`config.mk`:
```
export PLATFORM = asap7
export DESIGN_NAME = mem_access_adapter
export DESIGN_NICKNAME = d
export VERILOG_FILES = /design/src/rtl/mem_adapter_pkg.sv /design/src/rtl/mem_lane_align.sv /design/src/rtl/mem_access_adapter.sv
export SDC_FILE = /design/constraint.sdc
export NUM_CORES = 1
export LEC_CHECK = 0
export BUFFER_PORTS_ARGS = -buffer_cell BUFx4_ASAP7_75t_R
export CORE_UTILIZATION = 50
export CORNER = WC
export CTS_CLUSTER_DIAMETER = 25
export DETAILED_ROUTE_END_ITERATION = 10
export PLACE_DENSITY = 0.84
export SLEW_MARGIN = 20
export SYNTH_ARGS = -nofsm -noshare
export SYNTH_HDL_FRONTEND = slang
export SYNTH_SLANG_ARGS = --single-unit
```
`constraint.sdc`:
```
# times in ps, capacitances in fF
create_clock -name clk -period 7040 [get_ports clk]
set_input_delay 1408 -clock clk [delete_from_list [all_inputs] [get_ports clk]]
set_output_delay 1408 -clock clk [all_outputs]
set_load 1 [all_outputs]
```
`src/rtl/mem_adapter_pkg.sv`:
```
// Shared types and helpers for the processor-to-memory access adapter.
// Sizes encode log2 of the byte count; states track the two-access sequence.
package mem_adapter_pkg;

  typedef enum logic [1:0] {SZ_B, SZ_H, SZ_W, SZ_D} size_t;
  typedef enum logic [1:0] {IDLE, FIRST, SECOND, RESP} state_t;

  localparam int unsigned LANES = 8;

  function automatic logic [3:0] byte_count(input size_t sz);
    case (sz)
      SZ_B:    return 4'd1;
      SZ_H:    return 4'd2;
      SZ_W:    return 4'd4;
      default: return 4'd8;
    endcase
  endfunction

  function automatic logic [LANES-1:0] lane_mask(input size_t sz);
    case (sz)
      SZ_B:    return 8'h01;
      SZ_H:    return 8'h03;
      SZ_W:    return 8'h0F;
      default: return 8'hFF;
    endcase
  endfunction

endpackage

```
`src/rtl/mem_lane_align.sv`:
```
// Combinational byte-lane steering: store mask/data for either half of a
// possibly split access, and load data merge with sign/zero extension.
module mem_lane_align
  import mem_adapter_pkg::*;
(
  input  logic [2:0]  i_off,
  input  size_t       i_size,
  input  logic        i_part,
  input  logic [63:0] i_wdata,
  input  logic [63:0] i_rd0,
  input  logic [63:0] i_rd1,
  input  logic        i_signed,
  output logic        o_split,
  output logic [7:0]  o_mask,
  output logic [63:0] o_wdata,
  output logic [63:0] o_rdata
);

  logic [15:0]  w_mask_wide;
  logic [127:0] w_wdata_wide;
  logic [127:0] w_rd_wide;
  logic [7:0]   w_lanes;
  logic [63:0]  w_keep;
  logic [63:0]  w_raw;
  logic [5:0]   w_sbit;
  logic         w_sign;

  always_comb begin
    w_lanes      = lane_mask(i_size);
    // Shifting into a double-width window yields both access halves at once.
    w_mask_wide  = {8'h00, w_lanes} << i_off;
    w_wdata_wide = {64'h0, i_wdata} << {i_off, 3'b000};
    o_split      = ({1'b0, i_off} + byte_count(i_size)) > 4'd8;
    o_mask       = i_part ? w_mask_wide[15:8] : w_mask_wide[7:0];
    o_wdata      = i_part ? w_wdata_wide[127:64] : w_wdata_wide[63:0];

    w_keep = '0;
    for (int i = 0; i < 8; i++) begin
      w_keep[8*i +: 8] = {8{w_lanes[i]}};
    end
    w_rd_wide = {i_rd1, i_rd0} >> {i_off, 3'b000};
    w_raw     = w_rd_wide[63:0] & w_keep;
    w_sbit    = {3'(byte_count(i_size) - 4'd1), 3'b111};
    w_sign    = i_signed & w_raw[w_sbit];
    o_rdata   = w_raw | (w_sign ? ~w_keep : 64'h0);
  end

endmodule

```
`src/rtl/mem_access_adapter.sv`:
```
// Converts byte-addressed loads/stores of 1/2/4/8 bytes into one or two
// aligned 64-bit memory accesses and returns merged, extended load data.
//   state  | meaning
//   IDLE   | ready for a request
//   FIRST  | access to the aligned word holding the first byte
//   SECOND | access to the following word when the request straddles it
//   RESP   | one-cycle response pulse
module mem_access_adapter
  import mem_adapter_pkg::*;
#(
  parameter int DMEM_ADDRESS_WIDTH = 20
) (
  input  logic                          clk,
  input  logic                          reset,
  input  logic                          req_valid,
  output logic                          req_ready,
  input  logic [DMEM_ADDRESS_WIDTH-1:0] req_addr,
  input  logic                          req_write,
  input  logic [1:0]                    req_size,
  input  logic                          req_signed,
  input  logic [63:0]                   req_wdata,
  output logic                          resp_valid,
  output logic [63:0]                   resp_rdata,
  output logic [DMEM_ADDRESS_WIDTH-1:0] mem_address,
  output logic [63:0]                   mem_data_in,
  output logic [7:0]                    mem_bytemask,
  output logic                          mem_write,
  output logic                          mem_start_access,
  input  logic                          mem_access_done,
  input  logic [63:0]                   mem_data_out
);

  localparam int AW = DMEM_ADDRESS_WIDTH;

  state_t          r_state;
  state_t          w_state_nx;
  logic [2:0]      r_off;
  size_t           r_size;
  logic            r_write;
  logic            r_signed;
  logic            r_split;
  logic [63:0]     r_wdata;
  logic [63:0]     r_rd0;
  logic [63:0]     r_rd1;
  logic [AW-1:0]   r_mem_address;
  logic [63:0]     r_mem_data_in;
  logic [7:0]      r_mem_bytemask;
  logic            r_mem_write;
  logic            r_mem_start;

  logic            w_in_idle;
  logic            w_accept;
  logic [2:0]      w_off;
  size_t           w_size;
  logic [63:0]     w_wdata_src;
  logic            w_split;
  logic [7:0]      w_lane_mask;
  logic [63:0]     w_lane_wdata;
  logic [63:0]     w_rdata;

  assign w_in_idle   = (r_state == IDLE);
  assign req_ready   = w_in_idle && !reset;
  assign w_accept    = req_valid && req_ready;

  // In IDLE the aligner sees the live request (first access); afterwards the
  // latched copy, so the same instance also produces the second access.
  assign w_off       = w_in_idle ? req_addr[2:0] : r_off;
  assign w_size      = w_in_idle ? size_t'(req_size) : r_size;
  assign w_wdata_src = w_in_idle ? req_wdata : r_wdata;

  mem_lane_align u_align (
    .i_off    (w_off),
    .i_size   (w_size),
    .i_part   (!w_in_idle),
    .i_wdata  (w_wdata_src),
    .i_rd0    (r_rd0),
    .i_rd1    (r_rd1),
    .i_signed (r_signed),
    .o_split  (w_split),
    .o_mask   (w_lane_mask),
    .o_wdata  (w_lane_wdata),
    .o_rdata  (w_rdata)
  );

  assign mem_address      = r_mem_address;
  assign mem_data_in      = r_mem_data_in;
  assign mem_bytemask     = r_mem_bytemask;
  assign mem_write        = r_mem_write;
  assign mem_start_access = r_mem_start;
  assign resp_valid       = (r_state == RESP);
  assign resp_rdata       = (resp_valid && !r_write) ? w_rdata : 64'h0;

  always_comb begin
    w_state_nx = r_state;
    case (r_state)
      IDLE:    if (w_accept) w_state_nx = FIRST;
      FIRST:   if (mem_access_done) w_state_nx = r_split ? SECOND : RESP;
      SECOND:  if (mem_access_done) w_state_nx = RESP;
      default: w_state_nx = IDLE;
    endcase
  end

  always_ff @(posedge clk or posedge reset) begin
    if (reset) r_state <= IDLE;
    else       r_state <= w_state_nx;
  end

  always_ff @(posedge clk or posedge reset) begin
    if (reset) begin
      r_off          <= '0;
      r_size         <= SZ_B;
      r_write        <= 1'b0;
      r_signed       <= 1'b0;
      r_split        <= 1'b0;
      r_wdata        <= '0;
      r_rd0          <= '0;
      r_rd1          <= '0;
      r_mem_address  <= '0;
      r_mem_data_in  <= '0;
      r_mem_bytemask <= '0;
      r_mem_write    <= 1'b0;
      r_mem_start    <= 1'b0;
    end else begin
      case (r_state)
        IDLE: begin
          if (w_accept) begin
            r_off          <= req_addr[2:0];
            r_size         <= size_t'(req_size);
            r_write        <= req_write;
            r_signed       <= req_signed;
            r_split        <= w_split;
            r_wdata        <= req_wdata;
            r_mem_address  <= {req_addr[AW-1:3], 3'b000};
            r_mem_data_in  <= w_lane_wdata;
            r_mem_bytemask <= w_lane_mask;
            r_mem_write    <= req_write;
            r_mem_start    <= 1'b1;
          end
        end
        FIRST: begin
          if (mem_access_done) begin
            r_rd0 <= mem_data_out;
            r_rd1 <= '0;
            // Split: start_access stays high so the second access follows back-to-back.
            if (r_split) begin
              r_mem_address  <= r_mem_address + AW'(8);
              r_mem_data_in  <= w_lane_wdata;
              r_mem_bytemask <= w_lane_mask;
            end else begin
              r_mem_start <= 1'b0;
            end
          end
        end
        SECOND: begin
          if (mem_access_done) begin
            r_rd1       <= mem_data_out;
            r_mem_start <= 1'b0;
          end
        end
        default: ;
      endcase
    end
  end

  a_done_only_when_busy: assert property (@(posedge clk) disable iff (reset)
    !(mem_access_done && (r_state == IDLE || r_state == RESP)));

endmodule

```
==> reports/results.ini, run 1 <==
[place]
dp_cells = 2975
dpl.hpwl_mm = 6.82
place_ws_ps = 3441
port_buffers = 312
place_congestion = 0.679

[routing]
first_pass_iters = 4
vias = 26900
viasPerCell = 8.90
wl_per_cell_microns = 3.03
drtIter0Drc = 978
drcViolationCount = 0
wl_mm = 9.13
ant_nets = 0

[timing]
tns_ps = 0
period_share_pct = 51.1
skew_ps = 11.2
fmax_ghz = 0.278
setup_ws_ps = 3439
timing.final.crit_period_ps = 3601
drv_slew = 0
rsz0062_at_grt = no
finalSetupViolCount = 0
hold_viol = 0
hold_ws_ps = 84.5
tightest_slew_ps = 285
max_slew_margin_pct = 11.0

[layout]
fin_cells = 3019
final_cell_mix = BUFx4 (312), OA21x2 (300), DFFASRHQNx1 (284), TIEHIx1 (284), NAND2x1 (241)
n_antenna_cell = 0
fillerInstances = 3041
ff_latch_area_sq_um = 108
final_common_cell = BUFx4
drive_gt1_share_pct = 34.5
multi_input_comb_area_sq_um = 174
areaGrowthSynthToFinish_pct = 12.6
nets = 2981

[grt]
grt_max_degree = 118
grt-ovfl-total = 0
grt_pass1_vias = 22500
grt_pass1_wl_mm = 13.3
grt_usage_pct = 14.3

[clock_tree]
clockBufferDepth = 3
cts_hold_buf = 0
cts.sinks = 284
ctsHtreeMaxLevel = 1
cts_buffers = 18
cts_setup_buffers = 0
ctsResizeCount = 0
cts_root_buf = BUFx8
clock_latency_ps = 130
clk_pin_slew_ps = 23
cts_tree = done

[power_and_ir_drop]
power.internal_uw = 200
p_leak_nw = 3690
vdd_drop_max_mv = 0.387
share_comb_of_total_power_pct = 69.8
swShare_pct = 44.1
power_uw = 365
p_per_area_mw_per_mm2 = 1030
clockPowerShare_pct = 8.2
pwr-share-seq_pct = 22.0
p_switching_uw = 161

[floorplanning]
pin_count = 316
die_w_microns = 27.1
dieHeight_microns = 27.1
start_util_pct = 50.6
placementRows = 92
core_area_sq_um = 621
die-area_sq_um = 732

[logic_synthesis]
synth_cells = 2461
synthFlopType = DFFASRHQNx1
avgSynthCellArea_sq_um = 0.128
synth-async-reset-ratio_pct = 100
synth_seq_cells = 284
yosysWarnings = 1
ys_types = 41
syn-cell-area_sq_um = 314
yosysSeqAreaShare_pct = 34.3

[setup_path]
worstSetupPathType = input pin to primary output
crit_path_end_kind = primary output
cp_max_fo = 117
worstPathRequired_ps = 5632
startpoint_type = input pin
cp.arrival_ps = 2193

[job]
drv_cap = 0

[status]
status = completed

[min_path]
holdCritPathClass = flop to flop

## sequential cells by signal, indices dropped and copies added, names as in the netlist
register / flops
mem_bytemask: 8
r_rd0: 64
r_wdata: 64
mem_start_access: 1
r_rd1: 56
mem_data_in: 64
r_size: 2
mem_address: 17
r_split: 1
r_state: 2
mem_write: 1
r_off: 3
r_signed: 1
## path summary, 6_finish.rpt
check / start / end / slack (ps) / depth (start not counted)
min in group asynchronous: reset / r_rd1[30] / 1314 / 2
worst max-delay path: req_addr[0] / resp_rdata[44] / 3439 / 11
worst min register to register: mem_data_in[18] / mem_data_in[18] / 84 / 1
max in group asynchronous: reset / mem_address[9] / 5405 / 4
worst max register to register: r_state[0] / mem_data_in[21] / 5818 / 11
worst min-delay path: mem_data_in[18] / mem_data_in[18] / 84 / 1
## per-stage QoR
step / util, % / instance area [sq um]
final: 56.9 / 354
after global routing: 56.9 / 354
after CTS: 56.4 / 351
after detailed placement: 55.3 / 343
after global placement: 55.2 / 343
after floorplan: - / 327
## worst max-delay path, cell delays in order
cell and delay, ps:
BUFx4 44, INVx2 40, NAND2x2 66, NAND2x2 143, BUFx6f 120, OR5x1 65
OA21x2 39, NAND3x1 22, OA211x2 113, AO21x2 63, BUFx4 41
## routing by layer
metal  share of wire, %  vias to the layer above  GRT usage (%)  wire length [microns]
M7                0.077                        -         0.0992                      7
M6                 0.14                        2        0.00848                     13
M5                  4.8                       12           4.12                    436
M4                   19                      353           5.90                   1780
M3                   44                     3150           25.6                   4010
M2                   32                    14200           35.3                   2890
M1                    -                     9157              -                      -
## cells by family after synthesis
| family | share of synthesized area, % |
|---|---|
| AOI/OAI and AO/OA | 36.3 |
| and+or+nand+nor | 19.1 |
| buffers and inverters | 10.3 |
| DFF | 34.3 |
| other | 0.0279 |
## power by group through the flow
| stage | sequential, mW | clock [mW] | combinational (mW) |
|---|---|---|---|
| floorplan | 0.0773 | 0 | 0.214 |
| global placement | 0.0800 | 0 | 0.242 |
| detailed placement | 0.0804 | 0 | 0.246 |
| CTS | 0.0798 | 0.0297 | 0.247 |
| global route | 0.0811 | 0.0308 | 0.262 |
| finish | 0.0804 | 0.0298 | 0.255 |
## cell usage after synthesis (15+ instances only)
library cell	n	area, sq um
NAND2x1	241	21.1
AOI211x1	23	4.02
OR2x2	49	4.29
AND3x1	124	10.8
AO21x2	41	4.18
AND2x2	67	5.86
INVx1	179	7.83
OA211x2	92	10.7
AOI22x1	29	4.23
OA21x2	300	30.6
OR3x1	93	8.14
BUFx6f	15	2.19
AND4x1	33	3.37
AO221x1	62	9.04
AO22x1	15	1.97
OAI21x1	59	6.88
AO32x1	77	8.98
BUFx2	268	19.5
AOI21x1	71	8.28
NOR2x1	30	2.62
BUFx3	17	1.49
AO21x1	224	19.6
DFFASRHQNx1	284	108
## final cells by class
cell class,instances,area share (%)
clock buffers,23,1.80
clock inverters,7,0.284
inverters,180,2.24
multi-input cells,1689,49.2
flip-flops and latches,284,30.4
well taps,184,1.52
tie cells,287,3.55
repair buffers,365,11.0
Note: power is estimated with default switching activity, not from simulation.
==> run 2, diff against run 1 <==
ABC_AREA = 1   (was unset)
PLACE_DENSITY = 0.87   (was 0.84)
clock period = 3020 ps   (was 7040 ps; I/O delays follow)
==> run 2 against run 1 <==
Critical path depth increased by 3. Via count shrank 6.2%. Combinational power rose by 130%. Sequential share of layout area is 0.053 points higher. Flip-flop and latch count unchanged.
==> reports/results.ini, run 2 <==
[power_and_ir_drop]
p_per_area_mw_per_mm2 = 2400
share_comb_of_total_power_pct = 70.4
p_leak_nw = 3650
pwr-share-seq_pct = 21.2
swShare_pct = 48.0
p_switching_uw = 407
power.internal_uw = 438
vdd_drop_max_mv = 1.28
clockPowerShare_pct = 8.4
power_uw = 848

[logic_synthesis]
yosysSeqAreaShare_pct = 35.4
synth_top_area_share_pct = 35.4
synth.top_cells.by_area = DFFASRHQNx1 (35%), AO21x1 (13%), AOI21x1 (8.3%), NOR2x1 (7.4%), OAI21x1 (5.0%)
syn-cell-area_sq_um = 304
synth_top_area_cell = DFFASRHQNx1
synth_most_common_cell = AO21x1
synth_seq_cells = 284
synth-async-reset-ratio_pct = 100
synth_cells = 2456
avgSynthCellArea_sq_um = 0.124
yosysWarnings = 1
synth_common_cells = AO21x1 (436), DFFASRHQNx1 (284), INVx1 (276)
synthFlopType = DFFASRHQNx1
ys_types = 35

[floorplanning]
start_util_pct = 50.2
dieHeight_microns = 26.7
placementRows = 91
die_w_microns = 26.7
core_area_sq_um = 605
die-area_sq_um = 710
pin_count = 316

[place]
port_buffers = 312
dp_cells = 3070
dpl.hpwl_mm = 6.57
place_congestion = 0.631

[clock_tree]
cts_hold_buf = 0
clockBufferDepth = 3
clk_pin_slew_ps = 23
ctsResizeCount = 0
ctsHtreeMaxLevel = 1
cts_buffers = 18
cts_root_buf = BUFx8
cts_setup_buffers = 0
clock_latency_ps = 128
cts.sinks = 284
cts_tree = done

[timing]
skew_ps = 11.8
rsz0062_at_grt = no
tightest_slew_ps = 253
finalSetupViolCount = 0
timing.final.crit_period_ps = 2066
period_share_pct = 68.4
drv_slew = 0
fmax_ghz = 0.484
max_slew_margin_pct = 21.0
tns_ps = 0
hold_viol = 0

[setup_path]
slowest_delay_ps = 125
crit_path_end_kind = primary output
cp_max_fo = 58
cp_common_cell = AOI21x1
worstSetupPathType = input pin to primary output
crit_chain = BUFx4, INVx1, NOR2x1, NOR2x2, INVx5, NOR2x2, OAI21x1, NAND2x1, AOI21x1, AOI21x1, NAND2x2, BUFx2, AOI21x1, BUFx4
worstPathRequired_ps = 2416
cp.arrival_ps = 1462
r2r_slack_ps = 1893
startpoint_type = input pin
cp_slowest_cell = INVx5

[routing]
first_pass_iters = 4
highest_layer = M6
wl_mm = 8.67
route.m4.wl_mm = 1.60
viasPerCell = 8.10
wl_m3_mm = 4.13
wl_per_cell_microns = 2.78
drtIter0Drc = 832
ant_nets = 0
drcViolationCount = 0
wl_m2_mm = 2.55
vias = 25200

[layout]
nets = 3076
final_cell_mix = AO21x1 (436), BUFx4 (312), DFFASRHQNx1 (284), TIEHIx1 (284), INVx1 (272)
final_common_cell = AO21x1
n_antenna_cell = 0
fin_cells = 3114
drive_gt1_share_pct = 23.1
areaGrowthSynthToFinish_pct = 16.2

[grt]
grt-ovfl-total = 0
grt_max_degree = 95
grt_usage_pct = 14.3
grt_pass1_wl_mm = 12.8
grt_pass1_vias = 22300

[job]
drv_cap = 0

[min_path]
holdCritPathClass = flop to flop

[status]
status = completed

run 2: cell count changes after synthesis, moves of 52 or more:
cell / previous run / this run
AND2x2: 67 / 143
AO21x1: 224 / 436
AO221x1: 62 / 10
AO32x1: 77 / 2
AOI21x1: 71 / 217
BUFx2: 268 / 196
INVx1: 179 / 276
NAND2x1: 241 / 117
NOR2x1: 30 / 258
OA211x2: 92 / 3
OA21x2: 300 / 94
OAI21x1: 59 / 130
OR3x1: 93 / 6
run 2: kinds of logic after synthesis:
family	synth area share (%)
AO/OA/AOI/OAI	36.8
XOR/XNOR	0.0528
buffers and inverters	9.18
flip-flops	35.4
other	0.0288
AND/OR/NAND/NOR	18.5
run 2: critical path, delay by kind of cell:
family                 cells  cell delay (ps)
buffers and inverters      5              393
and+or+nand+nor            5              304
AOI/OAI and AO/OA          4              128
run 2: cell type report:
class,count,area (sq um)
tie cells,287,12.6
flip-flops and latches,284,108
clock inverters,5,0.481
fillers,2827,252
multi-input cells,1683,168
clock buffers,27,7.04
repair buffers,368,39.4
well taps,182,5.31
inverters,278,12.4
run 2: metrics by stage:
stage	setup slack (ps)	utilization, %	instance area, sq um	hold slack [ps]
final	954	58.4	353	83.2
after global routing	931	58.4	353	85.9
after CTS	980	57.9	350	83.8
after detailed placement	983	56.6	343	84.1
after global placement	998	56.4	341	83.4
after floorplan	1033	-	316	79.1
run 2: final timing paths:
path / from / to / depth (start not counted)
max: req_addr[2] / resp_rdata[43] / 14
min: mem_bytemask[0] / mem_bytemask[0] / 1
max reg2reg: r_state[0] / mem_data_in[60] / 12
min reg2reg: mem_bytemask[0] / mem_bytemask[0] / 1
max in group asynchronous: reset / r_rd0[53] / 5
min in group asynchronous: reset / r_wdata[61] / 2
run 2: per-layer routing:
metal  global-route usage, %  vias up
M7                         0        -
M6                         0        0
M5                      3.76        2
M4                      5.46      331
M3                      28.3     2643
M2                      32.6    13400
M1                         -     8861
run 2: power groups by stage:
stage	logic, mW	clock network [mW]	registers (mW)
after floorplan	0.482	0	0.176
after global placement	0.565	0	0.180
after detailed placement	0.576	0	0.181
after CTS	0.578	0.0713	0.179
after global routing	0.616	0.0739	0.182
final	0.597	0.0716	0.180
